--- src/rtl/pixel_point_sink.sv ---
`default_nettype none
// ============================================================================
// Module      : pixel_point_sink
// Description : Tracks raster position from Frame/Line markers, thresholds
//               pixels into (x,y) edge points and queues them for a consumer.
// Revision    : 1.0 - initial release
// ============================================================================
module pixel_point_sink #(
    parameter int COLS   = 10,
    parameter int ROWS   = 10,
    parameter int THRESH = 128,
    parameter int DEPTH  = 8
) (
    input  logic       Clk,
    input  logic       nReset,
    input  logic [7:0] Pixel,
    input  logic       Frame,
    input  logic       Line,
    output logic [7:0] PtX,
    output logic [7:0] PtY,
    output logic       PtValid,
    input  logic       PtReady,
    output logic       FrameDone,
    output logic       Overflow,
    output logic       SyncErr
);

    localparam int          AW         = $clog2(DEPTH);
    localparam logic [7:0]  C_LAST_COL = 8'(COLS - 1);
    localparam logic [7:0]  C_LAST_ROW = 8'(ROWS - 1);
    localparam logic [7:0]  C_THRESH   = 8'(THRESH);
    localparam logic [AW:0] C_DEPTH    = (AW + 1)'(DEPTH);
    localparam logic [AW:0] C_CNT_ONE  = (AW + 1)'(1);
    localparam logic [AW-1:0] C_PTR_ONE = AW'(1);

    typedef enum logic [0:0] {
        S_IDLE = 1'b0,
        S_RUN  = 1'b1
    } state_t;

    state_t r_state;
    state_t w_state_next;

    logic [7:0] r_col;
    logic [7:0] r_row;
    logic [7:0] w_col;
    logic [7:0] w_row;
    logic [7:0] w_col_next;
    logic [7:0] w_row_next;
    logic       w_active;
    logic       w_sync_err;
    logic       w_last_pix;

    logic       r_frame_done;
    logic       r_sync_err;
    logic       r_overflow;

    logic [15:0]   r_mem [DEPTH];
    logic [AW-1:0] r_wr_ptr;
    logic [AW-1:0] r_rd_ptr;
    logic [AW:0]   r_count;
    logic          w_full;
    logic          w_pop;
    logic          w_push;
    logic          w_drop;
    logic          w_qualify;

    // w_col/w_row hold the marker-corrected position of the current pixel
    always_comb begin
        w_state_next = r_state;
        w_active     = 1'b0;
        w_col        = r_col;
        w_row        = r_row;
        w_sync_err   = 1'b0;
        w_col_next   = r_col;
        w_row_next   = r_row;
        case (r_state)
            S_IDLE: begin
                if (Frame) begin
                    w_state_next = S_RUN;
                    w_active     = 1'b1;
                    w_col        = 8'd0;
                    w_row        = 8'd0;
                end
            end
            S_RUN: begin
                w_active = 1'b1;
                if (Frame) begin
                    w_col      = 8'd0;
                    w_row      = 8'd0;
                    w_sync_err = (r_col != 8'd0) || (r_row != 8'd0);
                end else if (Line) begin
                    if (r_col != 8'd0) begin
                        w_col      = 8'd0;
                        w_row      = (r_row == C_LAST_ROW) ? 8'd0 : r_row + 8'd1;
                        w_sync_err = 1'b1;
                    end else if (r_row == 8'd0) begin
                        // A frame start without Frame is a framing error
                        w_sync_err = 1'b1;
                    end
                end
            end
            default: w_state_next = S_IDLE;
        endcase

        if (w_col == C_LAST_COL) begin
            w_col_next = 8'd0;
            w_row_next = (w_row == C_LAST_ROW) ? 8'd0 : w_row + 8'd1;
        end else begin
            w_col_next = w_col + 8'd1;
            w_row_next = w_row;
        end
    end

    assign w_last_pix = w_active && (w_col == C_LAST_COL) && (w_row == C_LAST_ROW);
    assign w_qualify  = w_active && (Pixel >= C_THRESH);

    always_ff @(posedge Clk) begin
        if (nReset) begin
            r_state      <= S_IDLE;
            r_col        <= 8'd0;
            r_row        <= 8'd0;
            r_frame_done <= 1'b0;
            r_sync_err   <= 1'b0;
            r_overflow   <= 1'b0;
        end else begin
            r_state      <= w_state_next;
            r_frame_done <= w_last_pix;
            if (w_active) begin
                r_col <= w_col_next;
                r_row <= w_row_next;
            end
            if (w_sync_err) begin
                r_sync_err <= 1'b1;
            end
            if (w_drop) begin
                r_overflow <= 1'b1;
            end
        end
    end

    // Point FIFO; a pop in the same cycle frees the slot for a push when full
    assign w_full = (r_count == C_DEPTH);
    assign w_pop  = PtValid && PtReady;
    assign w_push = w_qualify && (!w_full || w_pop);
    assign w_drop = w_qualify && w_full && !w_pop;

    always_ff @(posedge Clk) begin
        if (w_push) begin
            r_mem[r_wr_ptr] <= {w_col, w_row};
        end
    end

    always_ff @(posedge Clk) begin
        if (nReset) begin
            r_wr_ptr <= '0;
            r_rd_ptr <= '0;
            r_count  <= '0;
        end else begin
            if (w_push) begin
                r_wr_ptr <= r_wr_ptr + C_PTR_ONE;
            end
            if (w_pop) begin
                r_rd_ptr <= r_rd_ptr + C_PTR_ONE;
            end
            case ({w_push, w_pop})
                2'b10:   r_count <= r_count + C_CNT_ONE;
                2'b01:   r_count <= r_count - C_CNT_ONE;
                default: r_count <= r_count;
            endcase
        end
    end

    assign PtValid   = (r_count != '0);
    assign PtX       = PtValid ? r_mem[r_rd_ptr][15:8] : 8'd0;
    assign PtY       = PtValid ? r_mem[r_rd_ptr][7:0]  : 8'd0;
    assign FrameDone = r_frame_done;
    assign Overflow  = r_overflow;
    assign SyncErr   = r_sync_err;

endmodule
`default_nettype wire

--- config.mk ---
export PLATFORM = asap7
export DESIGN_NAME = pixel_point_sink
export DESIGN_NICKNAME = d
export VERILOG_FILES = /design/src/rtl/pixel_point_sink.sv
export SDC_FILE = /design/constraint.sdc
export NUM_CORES = 1
export LEC_CHECK = 0
export BUFFER_PORTS_ARGS = -buffer_cell BUFx2_ASAP7_75t_R
export CORE_AREA = 1 1 15 15.2
export CORNER = BC
export CTS_CLUSTER_DIAMETER = 20
export DETAILED_ROUTE_END_ITERATION = 16
export DIE_AREA = 0 0 16 16.2
export GPL_TIMING_DRIVEN = 0
export PLACE_DENSITY_LB_ADDON = 0.25
export SLEW_MARGIN = 25
export SYNTH_ARGS = -nofsm -noshare
export SYNTH_HDL_FRONTEND = slang
export SYNTH_SLANG_ARGS = --single-unit
--- constraint.sdc ---
# times in ps, capacitances in fF
create_clock -name Clk -period 650 [get_ports Clk]
set_clock_uncertainty 10 [all_clocks]
set_input_delay 0 -clock Clk [delete_from_list [all_inputs] [get_ports Clk]]
set_output_delay 0 -clock Clk [all_outputs]
set_load 3 [all_outputs]
--- asap7_excerpts/config.mk ---
# From asap7/config.mk (excerpt)
# A value set with ?= is a default, which the design's own settings replace.
export DONT_USE_CELLS          = *x1p*_ASAP7* *xp*_ASAP7*
export DONT_USE_CELLS          += SDF* ICG*
export PLACE_DENSITY ?= 0.60
export MIN_ROUTING_LAYER       ?= M2
export MIN_CLK_ROUTING_LAYER   ?= M4
export MAX_ROUTING_LAYER       ?= M7
--- asap7_excerpts/tech.lef ---
# From asap7/lef/asap7_tech_1x_201209.lef (excerpt)
LAYER M2
  TYPE ROUTING ;
  DIRECTION HORIZONTAL ;
  WIDTH 0.018 ;
  PITCH 0.045 0.036 ;
END M2
LAYER M3
  TYPE ROUTING ;
  DIRECTION VERTICAL ;
  PITCH 0.036 ;
  WIDTH 0.018 ;
END M3
LAYER M4
  TYPE ROUTING ;
  DIRECTION HORIZONTAL ;
  PITCH 0.048 ;
  WIDTH 0.024 ;
END M4
LAYER M5
  TYPE ROUTING ;
  DIRECTION VERTICAL ;
  PITCH 0.048 ;
  WIDTH 0.024 ;
END M5
LAYER M6
  TYPE ROUTING ;
  DIRECTION HORIZONTAL ;
  PITCH 0.064 ;
  WIDTH 0.032 ;
END M6
LAYER M7
  TYPE ROUTING ;
  DIRECTION VERTICAL ;
  PITCH 0.064 ;
  WIDTH 0.032 ;
  TYPE ROUTING ;
  DIRECTION VERTICAL ;
END M7
# From asap7/lef/asap7sc7p5t_28_R_1x_220121a.lef (excerpt)
SITE asap7sc7p5t
  CLASS CORE ;
  SIZE 0.054 BY 0.270 ;
END asap7sc7p5t
--- asap7_excerpts/setRC.tcl ---
# From asap7/setRC.tcl (excerpt)
# Resistance in kohm and capacitance in fF, per um of wire. Final timing uses extracted values instead.
set_layer_rc -layer M2 -resistance 4.62311E-02 -capacitance 1.84542E-01
set_layer_rc -layer M3 -resistance 3.63251E-02 -capacitance 1.53955E-01
set_layer_rc -layer M4 -resistance 2.03083E-02 -capacitance 1.89434E-01
set_layer_rc -layer M5 -resistance 1.93005E-02 -capacitance 1.71593E-01
set_layer_rc -layer M6 -resistance 1.18619E-02 -capacitance 1.76146E-01
set_layer_rc -layer M7 -resistance 1.25311E-02 -capacitance 1.47030E-01
set_wire_rc -signal -resistance 3.23151E-02 -capacitance 1.73323E-01
set_wire_rc -clock -resistance 5.13971E-02 -capacitance 1.44549E-01
--- asap7_excerpts/cells.lib ---
/* Excerpt of the cell library that the flow read, with its values unchanged. Cells: for some kinds
   of gate, the type with the most instances after synthesis of the first run. It also covers part
   of the worst setup path after layout of the first run. Delay tables are given for some arcs of
   that path. All files have the units and conditions of the first. Everything else is left out. */
/* asap7/lib/NLDM/asap7sc7p5t_AO_RVT_FF_nldm_211120.lib.gz */
library (asap7sc7p5t_AO_RVT_FF_nldm_211120) {
  delay_model : table_lookup;
  capacitive_load_unit (1,ff);
  leakage_power_unit : "1pW";
  time_unit : "1ps";
  voltage_unit : "1V";
  input_threshold_pct_fall : 50;
  input_threshold_pct_rise : 50;
  nom_temperature : 0;
  nom_voltage : 0.77;
  output_threshold_pct_fall : 50;
  output_threshold_pct_rise : 50;
  slew_lower_threshold_pct_fall : 10;
  slew_lower_threshold_pct_rise : 10;
  slew_upper_threshold_pct_fall : 90;
  slew_upper_threshold_pct_rise : 90;
  operating_conditions (PVT_0P77V_0C) {
    process : 1;
    temperature : 0;
    voltage : 0.77;
  }
  lu_table_template (delay_template_7x7_x1) {
    variable_1 : input_net_transition;
    variable_2 : total_output_net_capacitance;
  }
  cell (AOI211x1_ASAP7_75t_R) {
    area : 0.17496;
    pin (Y) {
      direction : output;
      function : "(!A1 * !B * !C) + (!A2 * !B * !C)";
      timing () {
        related_pin : "A2";
        timing_sense : negative_unate;
        timing_type : combinational;
        cell_fall (delay_template_7x7_x1) {
          index_1 ("5, 10, 20, 40, 80, 160, 320");
          index_2 ("0.72, 1.44, 2.88, 5.76, 11.52, 23.04, 46.08");
          values ( \
            "11.5848, 14.623, 20.5179, 32.0951, 55.1416, 101.084, 192.863", \
            "12.9055, 16.0339, 21.8739, 33.5663, 56.4637, 102.451, 194.296", \
            "15.9487, 18.989, 24.9554, 36.5249, 59.4617, 105.434, 197.262", \
            "20.3911, 24.2984, 31.0471, 42.5583, 65.7453, 111.368, 203.131", \
            "26.3775, 31.3689, 39.9187, 54.432, 78.178, 124.305, 215.386", \
            "34.8888, 41.1086, 52.2104, 70.7175, 100.757, 149.335, 240.781", \
            "47.3526, 55.2242, 69.1501, 92.2718, 131.704, 193.328, 291.891" \
          );
        }
      }
    }
    pin (A1) {
      direction : input;
      capacitance : 0.91577;
      rise_capacitance : 0.9071;
      fall_capacitance : 0.91577;
    }
    pin (A2) {
      direction : input;
      capacitance : 0.997;
      rise_capacitance : 0.981187;
      fall_capacitance : 0.997;
    }
    pin (B) {
      direction : input;
      capacitance : 0.975073;
      rise_capacitance : 0.958762;
      fall_capacitance : 0.975073;
    }
    pin (C) {
      direction : input;
      capacitance : 1.05968;
      rise_capacitance : 1.05968;
      fall_capacitance : 1.05803;
    }
  }
}
/* asap7/lib/NLDM/asap7sc7p5t_INVBUF_RVT_FF_nldm_220122.lib.gz */
library (asap7sc7p5t_INVBUF_RVT_FF_nldm_211120) {
  lu_table_template (delay_template_7x7_x1) {
    variable_1 : input_net_transition;
    variable_2 : total_output_net_capacitance;
  }
  cell (BUFx2_ASAP7_75t_R) {
    area : 0.0729;
    pin (Y) {
      direction : output;
      function : "A";
      timing () {
        related_pin : "A";
        timing_sense : positive_unate;
        timing_type : combinational;
        cell_fall (delay_template_7x7_x1) {
          index_1 ("5, 10, 20, 40, 80, 160, 320");
          index_2 ("1.44, 2.88, 5.76, 11.52, 23.04, 46.08, 92.16");
          values ( \
            "13.3951, 15.6055, 19.421, 26.363, 39.8217, 66.6058, 120.096", \
            "15.033, 17.2451, 21.0313, 27.9712, 41.4448, 68.2199, 121.71", \
            "18.1586, 20.3794, 24.1683, 31.066, 44.5322, 71.325, 124.821", \
            "22.9131, 25.2633, 29.1814, 36.1697, 49.6531, 76.4239, 129.922", \
            "29.5341, 32.0679, 36.0939, 43.2757, 56.7233, 83.4518, 136.725", \
            "38.7051, 41.5085, 45.8997, 53.2235, 66.7106, 93.3994, 146.873", \
            "51.8613, 55.0698, 59.9474, 67.7138, 81.4166, 108.192, 161.789" \
          );
        }
      }
    }
    pin (A) {
      direction : input;
      capacitance : 0.577042;
      rise_capacitance : 0.577042;
      fall_capacitance : 0.576706;
    }
  }
  cell (INVx1_ASAP7_75t_R) {
    area : 0.04374;
    leakage_power () {
      value : 32.6162;
    }
    pin (Y) {
      direction : output;
      function : "!A";
    }
    pin (A) {
      direction : input;
      capacitance : 0.683716;
      rise_capacitance : 0.683678;
      fall_capacitance : 0.683716;
    }
  }
}
/* asap7/lib/NLDM/asap7sc7p5t_SIMPLE_RVT_FF_nldm_211120.lib.gz */
library (asap7sc7p5t_SIMPLE_RVT_FF_nldm_250407) {
  lu_table_template (delay_template_7x7) {
    variable_1 : input_net_transition;
    variable_2 : total_output_net_capacitance;
  }
  cell (NAND2x1_ASAP7_75t_R) {
    area : 0.08748;
    cell_leakage_power : 73.0228;
    leakage_power () {
      value : 73.0228;
    }
    pin (Y) {
      direction : output;
      function : "(!A) + (!B)";
    }
    pin (A) {
      direction : input;
      capacitance : 1.07898;
      rise_capacitance : 1.07898;
      fall_capacitance : 1.04531;
    }
    pin (B) {
      direction : input;
      capacitance : 1.08055;
      rise_capacitance : 1.07894;
      fall_capacitance : 1.08055;
    }
  }
  cell (NOR2x1_ASAP7_75t_R) {
    area : 0.08748;
    cell_leakage_power : 45.8729;
    leakage_power () {
      value : 45.8729;
    }
    pin (Y) {
      direction : output;
      function : "(!A * !B)";
    }
    pin (A) {
      direction : input;
      capacitance : 1.08944;
      rise_capacitance : 1.05275;
      fall_capacitance : 1.08944;
    }
    pin (B) {
      direction : input;
      capacitance : 1.10419;
      rise_capacitance : 1.10419;
      fall_capacitance : 1.10223;
    }
  }
  cell (OR3x1_ASAP7_75t_R) {
    area : 0.08748;
    pin (Y) {
      direction : output;
      function : "(A) + (B) + (C)";
      timing () {
        related_pin : "B";
        timing_sense : positive_unate;
        timing_type : combinational;
        cell_rise (delay_template_7x7) {
          index_1 ("5, 10, 20, 40, 80, 160, 320");
          index_2 ("0.72, 1.44, 2.88, 5.76, 11.52, 23.04, 46.08");
          values ( \
            "10.465, 12.5457, 16.4576, 24.0728, 39.1847, 69.3395, 129.615", \
            "11.9354, 14.0183, 17.9308, 25.5572, 40.6779, 70.8408, 131.114", \
            "14.0867, 16.209, 20.1569, 27.7995, 42.9295, 73.0971, 133.374", \
            "16.8454, 18.9615, 22.9153, 30.5989, 45.7668, 75.9396, 136.217", \
            "20.1797, 22.368, 26.316, 33.9728, 49.1718, 79.4249, 139.688", \
            "23.7771, 26.1307, 30.156, 37.7724, 52.9694, 83.2089, 143.625", \
            "26.5073, 29.2337, 33.5727, 41.271, 56.4909, 86.7424, 147.119" \
          );
        }
      }
    }
    pin (A) {
      direction : input;
      capacitance : 0.653695;
      rise_capacitance : 0.653695;
      fall_capacitance : 0.652467;
    }
    pin (B) {
      direction : input;
      capacitance : 0.613187;
      rise_capacitance : 0.60146;
      fall_capacitance : 0.613187;
    }
    pin (C) {
      direction : input;
      capacitance : 0.646268;
      rise_capacitance : 0.633163;
      fall_capacitance : 0.646268;
    }
  }
}
/* asap7/lib/NLDM/asap7sc7p5t_SEQ_RVT_FF_nldm_220123.lib */
library (asap7sc7p5t_SEQ_RVT_FF_nldm_220123) {
  cell (DFFHQNx1_ASAP7_75t_R) {
    area : 0.2916;
    leakage_power () {
      value : 150.698;
    }
    pin (QN) {
      direction : output;
      function : "IQN";
    }
    pin (CLK) {
      direction : input;
      capacitance : 0.52201;
      rise_capacitance : 0.517449;
      fall_capacitance : 0.52201;
    }
    pin (D) {
      direction : input;
      capacitance : 0.62135;
      rise_capacitance : 0.62135;
      fall_capacitance : 0.619256;
    }
    ff (IQN,IQNN) {
      clocked_on : "CLK";
      next_state : "!D";
    }
  }
}
==> Cells and area after synthesis of the first run, for the excerpt's cell types <==
{ "synth_cells_by_type": {"columns": ["cell", "n", "area_um2"], "rows": [
  ["DFFHQNx1", 161, 46.948],
  ["NAND2x1", 144, 12.597],
  ["INVx1", 86, 3.762],
  ["NOR2x1", 83, 7.261],
  ["BUFx2", 60, 4.374],
  ["OR3x1", 54, 4.724],
  ["AOI211x1", 2, 0.350],
  ["other types (24)", 335, 35.619],
  ["all cells", 925, 115.634]
]} }

==> Worst setup path after layout of the first run, arc by arc <==
With extracted wires. A load is pins plus wire; the timer also models wire resistance, so a delay can differ from the table's value at that load.
{ "layout_path_start": {"kind": "reg-to-reg", "launch_clock_arrival_ps": 62.8} }
{ "layout_arcs": {"columns": ["cell", "arc", "edge_in_out", "input_wire_delay_ps", "in_slew_ps", "fanout", "load_fF", "cell_delay_ps"], "rows": [
  ["DFFHQNx1", "CLK -> QN", "rise -> rise", 0.0, 13.6, 6, 5.93, 54.3],
  ["AND4x1", "D -> Y", "rise -> rise", 0.8, 43.9, 3, 2.87, 32.5],
  ["AOI211x1", "A2 -> Y", "rise -> fall", 0.4, 24.0, 4, 3.79, 29.6],
  ["OA211x2", "C -> Y", "fall -> fall", 0.3, 44.8, 1, 1.14, 39.9],
  ["AOI211x1", "B -> Y", "fall -> rise", 0.1, 10.7, 2, 2.10, 15.9],
  ["BUFx3", "A -> Y", "rise -> rise", 0.2, 27.8, 10, 11.28, 26.2],
  ["OA21x2", "B -> Y", "rise -> rise", 0.4, 27.3, 1, 1.04, 19.2],
  ["AND5x2", "E -> Y", "rise -> rise", 0.0, 8.0, 3, 3.04, 31.9],
  ["OR3x1", "B -> Y", "rise -> rise", 0.7, 17.5, 1, 1.27, 15.1],
  ["AOI21x1", "A1 -> Y", "rise -> fall", 0.1, 10.5, 1, 0.65, 7.6],
  ["BUFx2", "A -> Y", "fall -> fall", 0.0, 11.4, 1, 0.75, 14.4]
]} }
{ "layout_path_end": {"arrival_ps": 352.5, "t_required_ps": 699.4, "slack_ps": 346.9} }

==> results.json, run 1 <==
{
  "min_to": "r_col[1]",
  "place_area_um2": 120,
  "cts_tree": "done",
  "drtIter0Drc": 183,
  "grt_max_degree": 17,
  "p_leak_nw": 86.3,
  "ys_seq_elements": 161,
  "post_cts_resized": 0,
  "mostFrequentLayoutCells": "DFFHQNx1, NAND2x1, BUFx2",
  "slowest_delay_ps": 54,
  "period_share_pct": 46.6,
  "timing.final.ws_setup_ps": 347,
  "rsz0062_at_grt": "false",
  "synth_simple_gate_area_share_pct": 27.6,
  "crit_path_start_kind": "flip-flop",
  "clock_sinks": 161,
  "area_growth_pct": 11.2,
  "final_util_pct": 65.7,
  "synth-seq-area-share_pct": 40.6,
  "cap_violations": 0,
  "path_clk_slew_ps": 14,
  "multiInputGateArea_um2": 60.0,
  "tightestPinTransition_ps": 78.6,
  "fmax_ghz": 3.30,
  "powerDensity_mw_per_mm2": 10800,
  "ioPinCount": 33,
  "status": "completed",
  "cts_root_buf": "BUFx4",
  "crit-reg2reg-launch": "r_col[5]",
  "ant_nets": 0,
  "whs_ps": 5.74,
  "setup_tns_ps": 0,
  "cts_htree_levels": 4,
  "grt_overflow": 0,
  "avgSynthCellArea_um2": 0.125,
  "critical_path_arrival_ps": 352,
  "drt-vias-per-instance": 7.50,
  "ctsHoldBuffers": 27,
  "synth_warnings": 1,
  "numCtsBuffers": 17,
  "r2r-end": "r_row[1]",
  "hold_viol": 0,
  "period_needed_ps": 303,
  "drc_errors": 0,
  "post-place-ws_ps": 361,
  "clock_latency_ps": 64,
  "end_kind": "flip-flop",
  "worstHoldStart": "Line",
  "clockBufferDepth": 2,
  "wire_per_inst_um": 2.26,
  "syn-instance-count": 925,
  "drive_gt1_share_pct": 33.0,
  "register_area_um2": 46.9,
  "hp-class": "input pin to flip-flop",
  "ys_types": 31,
  "dieArea_um2": 259,
  "synthAdderAreaFrac_pct": 0.353,
  "cpMostUsedCell": "AOI211x1",
  "setup_viol": 0,
  "rr_worst_depth": 10,
  "worstHoldPathCells": 7,
  "drt_pass1_iterations": 4,
  "row_count": 52,
  "die-width_um": 16,
  "synth_xor_area_share_pct": 2.65,
  "port_buffers": 23,
  "path_max_fanout": 10,
  "synth_comb_area_leader": "simple AND/OR/NAND/NOR gates",
  "critPathKind": "flip-flop to flip-flop",
  "worstPathRequired_ps": 699,
  "synth_area_um2": 116,
  "grt_pass1_vias": 7275,
  "die_y_um": 16.2,
  "grtUsageTotal_pct": 11.7,
  "max_slew_margin_pct": 75.4,
  "vias": 8331,
  "crit_chain": "AND4x1, AOI211x1, OA211x2, AOI211x1, BUFx3, OA21x2, AND5x2, OR3x1, AOI21x1, BUFx2",
  "postCtsSetupRepairBufs": 0,
  "mostFrequentLayoutCell": "DFFHQNx1",
  "core-area_um2": 196,
  "start_util_pct": 59.1,
  "synth-compound-area-share_pct": 21.3,
  "wirelength_um": 2510,
  "vdd_drop_max_mv": 3.27,
  "cp_slowest_cell": "DFFHQNx1",
  "synth_nets": 940,
  "drv_slew": 0,
  "final_nets": 1009,
  "rrSetupSlack_ps": 347,
  "grt_pass1_wl_um": 3800,
  "antennaDiodeCount": 0,
  "gp_congestion": 0.590,
  "hpwlAfterDp_um": 1750,
  "num-fill-cells": 1016,
  "final_area_um2": 129
}
[cell families (layout without fill, tap and decap cells)]
logic type,count (synthesis),in the layout
and+or+nand+nor,355,355
AOI/OAI and AO/OA,235,235
DFF,161,161
buffers and inverters,153,235
xor gates and xnor gates,19,19
adders and majority gates,2,2
[metal layers]
metal  global-route usage, %  vias up  routed length (um)
M6                         0        0                   0
M4                      2.35       33                 262
M5                      2.33        0                  33
M7                         0        -                   0
M2                      27.8     4556                 951
M3                      24.3      520                1260
M1                         -     3222                   -
[Yosys cell counts]
cell type,instances,area share [%]
NAND2x1,144,11
AOI21x1,8,0.81
AND4x1,6,0.53
AO221x1,1,0.13
INVx1,86,3.3
AO21x1,76,5.7
XOR2x1,1,0.15
OR2x2,6,0.45
AND5x1,4,0.40
AND2x2,13,0.98
OR3x1,54,4.1
XOR2x2,5,0.69
FAx1,2,0.35
NOR2x1,83,6.3
INVx2,2,0.10
AO31x2,1,0.20
OA21x2,64,5.6
AO211x2,1,0.20
OA211x2,77,7.8
BUFx3,5,0.38
AND4x2,1,0.10
XNOR2x2,13,1.8
OR4x1,8,0.71
BUFx2,60,3.8
AND5x2,2,0.50
OAI21x1,4,0.40
NOR3x1,1,0.14
AND3x1,33,2.5
AO32x1,1,0.10
AOI211x1,2,0.30
DFFHQNx1,161,41
[critical path, delay by kind of cell (launching register included)]
kind / cells / cell delay [ps]
flops: 1 / 54
buf+inv: 2 / 41
simple gates: 3 / 80
compound gates: 5 / 112
[worst max-delay path by stage]
stage / start / to
5_1_grt: r_col[1] / r_row[1]
6_report: r_col[5] / r_row[1]
3_3_place_gp: r_col[1] / r_row[1]
4_1_cts: r_col[1] / r_row[1]
3_5_place_dp: r_col[1] / r_row[1]
2_1_floorplan: r_col[1] / r_row[7]
[per-stage QoR]
| stage | power (mW) | cells |
|---|---|---|
| 6_report | 1.38 | 1111 |
| 5_1_grt | 1.41 | 1111 |
| 4_1_cts | 1.38 | 1111 |
| 3_5_place_dp | 1.01 | 1052 |
| 3_3_place_gp | 1.01 | 1052 |
| 2_1_floorplan | 0.939 | 925 |
[report_power, final]
| part | switching [mW] | internal [mW] |
|---|---|---|
| Clock | 0.169 | 0.202 |
| Combinational | 0.230 | 0.240 |
| Sequential | 0.0541 | 0.487 |
[sequential cells by signal, summed over array words and instances, names as in the netlist, named ones only]
signal	cells
FrameDone	1
Overflow	1
SyncErr	1
r_col	8
r_count	4
r_mem	128
r_rd_ptr	3
r_row	8
r_state	1
r_wr_ptr	3
[layout make-up]
type | instances | area share (%)
Clock buffer | 20 | 3.32
Timing Repair Buffer | 50 | 2.84
Tap cell | 104 | 2.36
Inverter | 88 | 3.02
Clock inverter | 12 | 1.52
Multi-Input combinational cell | 611 | 46.7
Sequential cell | 161 | 36.5
Buffer | 65 | 3.74
(Power assumes the default switching activity.)
==> run 2: changes to the inputs <==
==> constraint.sdc (replaced) <==
# times in ps, capacitances in fF
create_clock -name Clk -period 295 [get_ports Clk]
set_clock_uncertainty 10 [all_clocks]
set_input_delay 0 -clock Clk [delete_from_list [all_inputs] [get_ports Clk]]
set_output_delay 0 -clock Clk [all_outputs]
set_load 3 [all_outputs]
==> run 2 against run 1 <==
Via count increased by 0.54%. Critical path depth decreased by 1. First-iteration DRC count decreased by 6.0%. Flip-flop and latch count unchanged. Worst hold slack improved by 0.37 ps. Global-route usage unchanged. Final area increased by 0.10%. Worst setup slack got worse by 330 ps. Sequential power increased by 120%. Critical path type unchanged. Critical endpoint is now r_row[7]. Largest cell class unchanged. Highest routed layer unchanged.
==> results.json, run 2 (synthesis results as in run 1) <==
{
  "crit_chain": "INVx2, AO21x1, BUFx2, OR2x2, AND5x1, AND5x2, AND4x1, XOR2x1, OA211x2",
  "grtUsageTotal_pct": 11.7,
  "drtIter0Drc": 172,
  "whs_ps": 6.12,
  "setup_tns_ps": 0,
  "ant_nets": 0,
  "critPathTopFamily": "simple AND/OR/NAND/NOR gates",
  "final_util_pct": 65.8,
  "clockBufferDepth": 2,
  "post-place-ws_ps": 6.29,
  "final_nets": 1010,
  "num-fill-cells": 1014,
  "final_area_um2": 129,
  "wirelength_um": 2520,
  "p_leak_nw": 86.5,
  "grt_max_degree": 17,
  "reg_top3": "r_mem x128, r_col x8, r_row x8",
  "slowest_delay_ps": 47,
  "status": "completed",
  "period_needed_ps": 282,
  "place_area_um2": 120,
  "ioPinCount": 33,
  "grt_pass1_wl_um": 3800,
  "cap_violations": 0,
  "start_util_pct": 59.1,
  "gp_congestion": 0.590,
  "core-area_um2": 196,
  "area_growth_pct": 11.3,
  "critPathKind": "flip-flop to flip-flop",
  "die_y_um": 16.2,
  "path_max_fanout": 8,
  "grtUsagem2_pct": 27.8,
  "worstHoldStart": "Line",
  "vdd_drop_max_mv": 7.21,
  "cp_slowest_cell": "DFFHQNx1",
  "clock_sinks": 161,
  "end_kind": "flip-flop",
  "cts_htree_levels": 4,
  "hpwlAfterDp_um": 1750,
  "hold_viol": 0,
  "fmax_ghz": 3.54,
  "wire_per_inst_um": 2.26,
  "totalPowerFinal_mw": 3.05,
  "stdcell_count": 1112,
  "drv_slew": 0,
  "register_area_um2": 47.0,
  "use_m4_pct": 2.35,
  "m4_wirelength_um": 259,
  "startpoint": "r_state",
  "powerDensity_mw_per_mm2": 23700,
  "wl_m2_um": 956,
  "max_slew_margin_pct": 75.2,
  "path_buf_inv": 2,
  "grt_overflow": 0,
  "drive_gt1_share_pct": 33.3,
  "largest_reg_flops": 128,
  "drt-vias-per-instance": 7.53,
  "rsz0062_at_grt": "false",
  "grt_use_m3_pct": 24.3,
  "vias": 8376,
  "crit-reg2reg-launch": "r_state",
  "busiest_layer": "M2",
  "wl_m3_um": 1260,
  "timing.final.ws_setup_ps": 12.6,
  "critical_path_arrival_ps": 327,
  "setup_viol": 0,
  "cts_tree": "done",
  "regMostFlops": "r_mem",
  "path_clk_slew_ps": 15,
  "die-width_um": 16,
  "period_share_pct": 95.7,
  "multiInputGateArea_um2": 60.0,
  "tightestPinTransition_ps": 79.2,
  "row_count": 52,
  "worstPathRequired_ps": 339,
  "antennaDiodeCount": 0,
  "dp_cells": 1052,
  "crit_path_start_kind": "flip-flop",
  "mostFrequentLayoutCell": "DFFHQNx1",
  "hp-class": "input pin to flip-flop",
  "drt_pass1_iterations": 4,
  "drc_errors": 0,
  "port_buffers": 23,
  "dieArea_um2": 259,
  "grt_pass1_vias": 7272,
  "mostFrequentLayoutCells": "DFFHQNx1, NAND2x1, BUFx2",
  "cts_root_buf": "BUFx4",
  "numCtsBuffers": 17,
  "clock_latency_ps": 64
}
==> run 2: cell types whose count changed in the layout (fill, tap and decap cells not counted), sizes merged <==
cell and delta:
BUF +1
==> run 2: metal layers <==
metal,up-vias,part of all wire (%)
M7,-,0
M6,0,0
M5,0,1.4
M4,34,10
M3,542,50
M2,4576,38
M1,3224,-
==> run 2: worst reg2reg max path, stage by stage (launching register included) <==
cell	delay, ps
DFFHQNx1	47
INVx2	21
AO21x1	15
BUFx2	21
OR2x2	21
AND5x1	36
AND5x2	36
AND4x1	27
XOR2x1	16
OA211x2	21
==> run 2: what timing repair did <==
| item | 4_1_cts | 5_1_grt |
|---|---|---|
| endpoints found under the setup margin | 0 | 2 |
| endpoints found under the hold margin | 95 | 1 |
| hold buffers | 26 | 1 |
| resized for setup | 0 | 3 |
| setup buffers | 0 | 1 |
==> run 2: area by class of cell <==
class	count	share of cell area, %
tap	104	2.36
timing repair buffer	51	2.90
sequential	161	36.5
inverter	88	3.01
clock buffer	20	3.32
buffer	65	3.74
clock inverter	12	1.52
multi-input combinational	611	46.6
==> run 2: path summary, 6_finish.rpt <==
kind,to,slack [ps],cells past startpoint
worst max register to register,r_row[7],13,9
worst min-delay path,r_col[1],6,7
worst min register to register,SyncErr,27,1
worst max-delay path,r_row[7],13,9
==> run 2: report_power, final <==
part | leakage [nW] | internal (mW) | switching [mW]
sequential | 23.7 | 1.07 | 0.119
combinational | 57.5 | 0.529 | 0.508
clock | 5.22 | 0.445 | 0.372
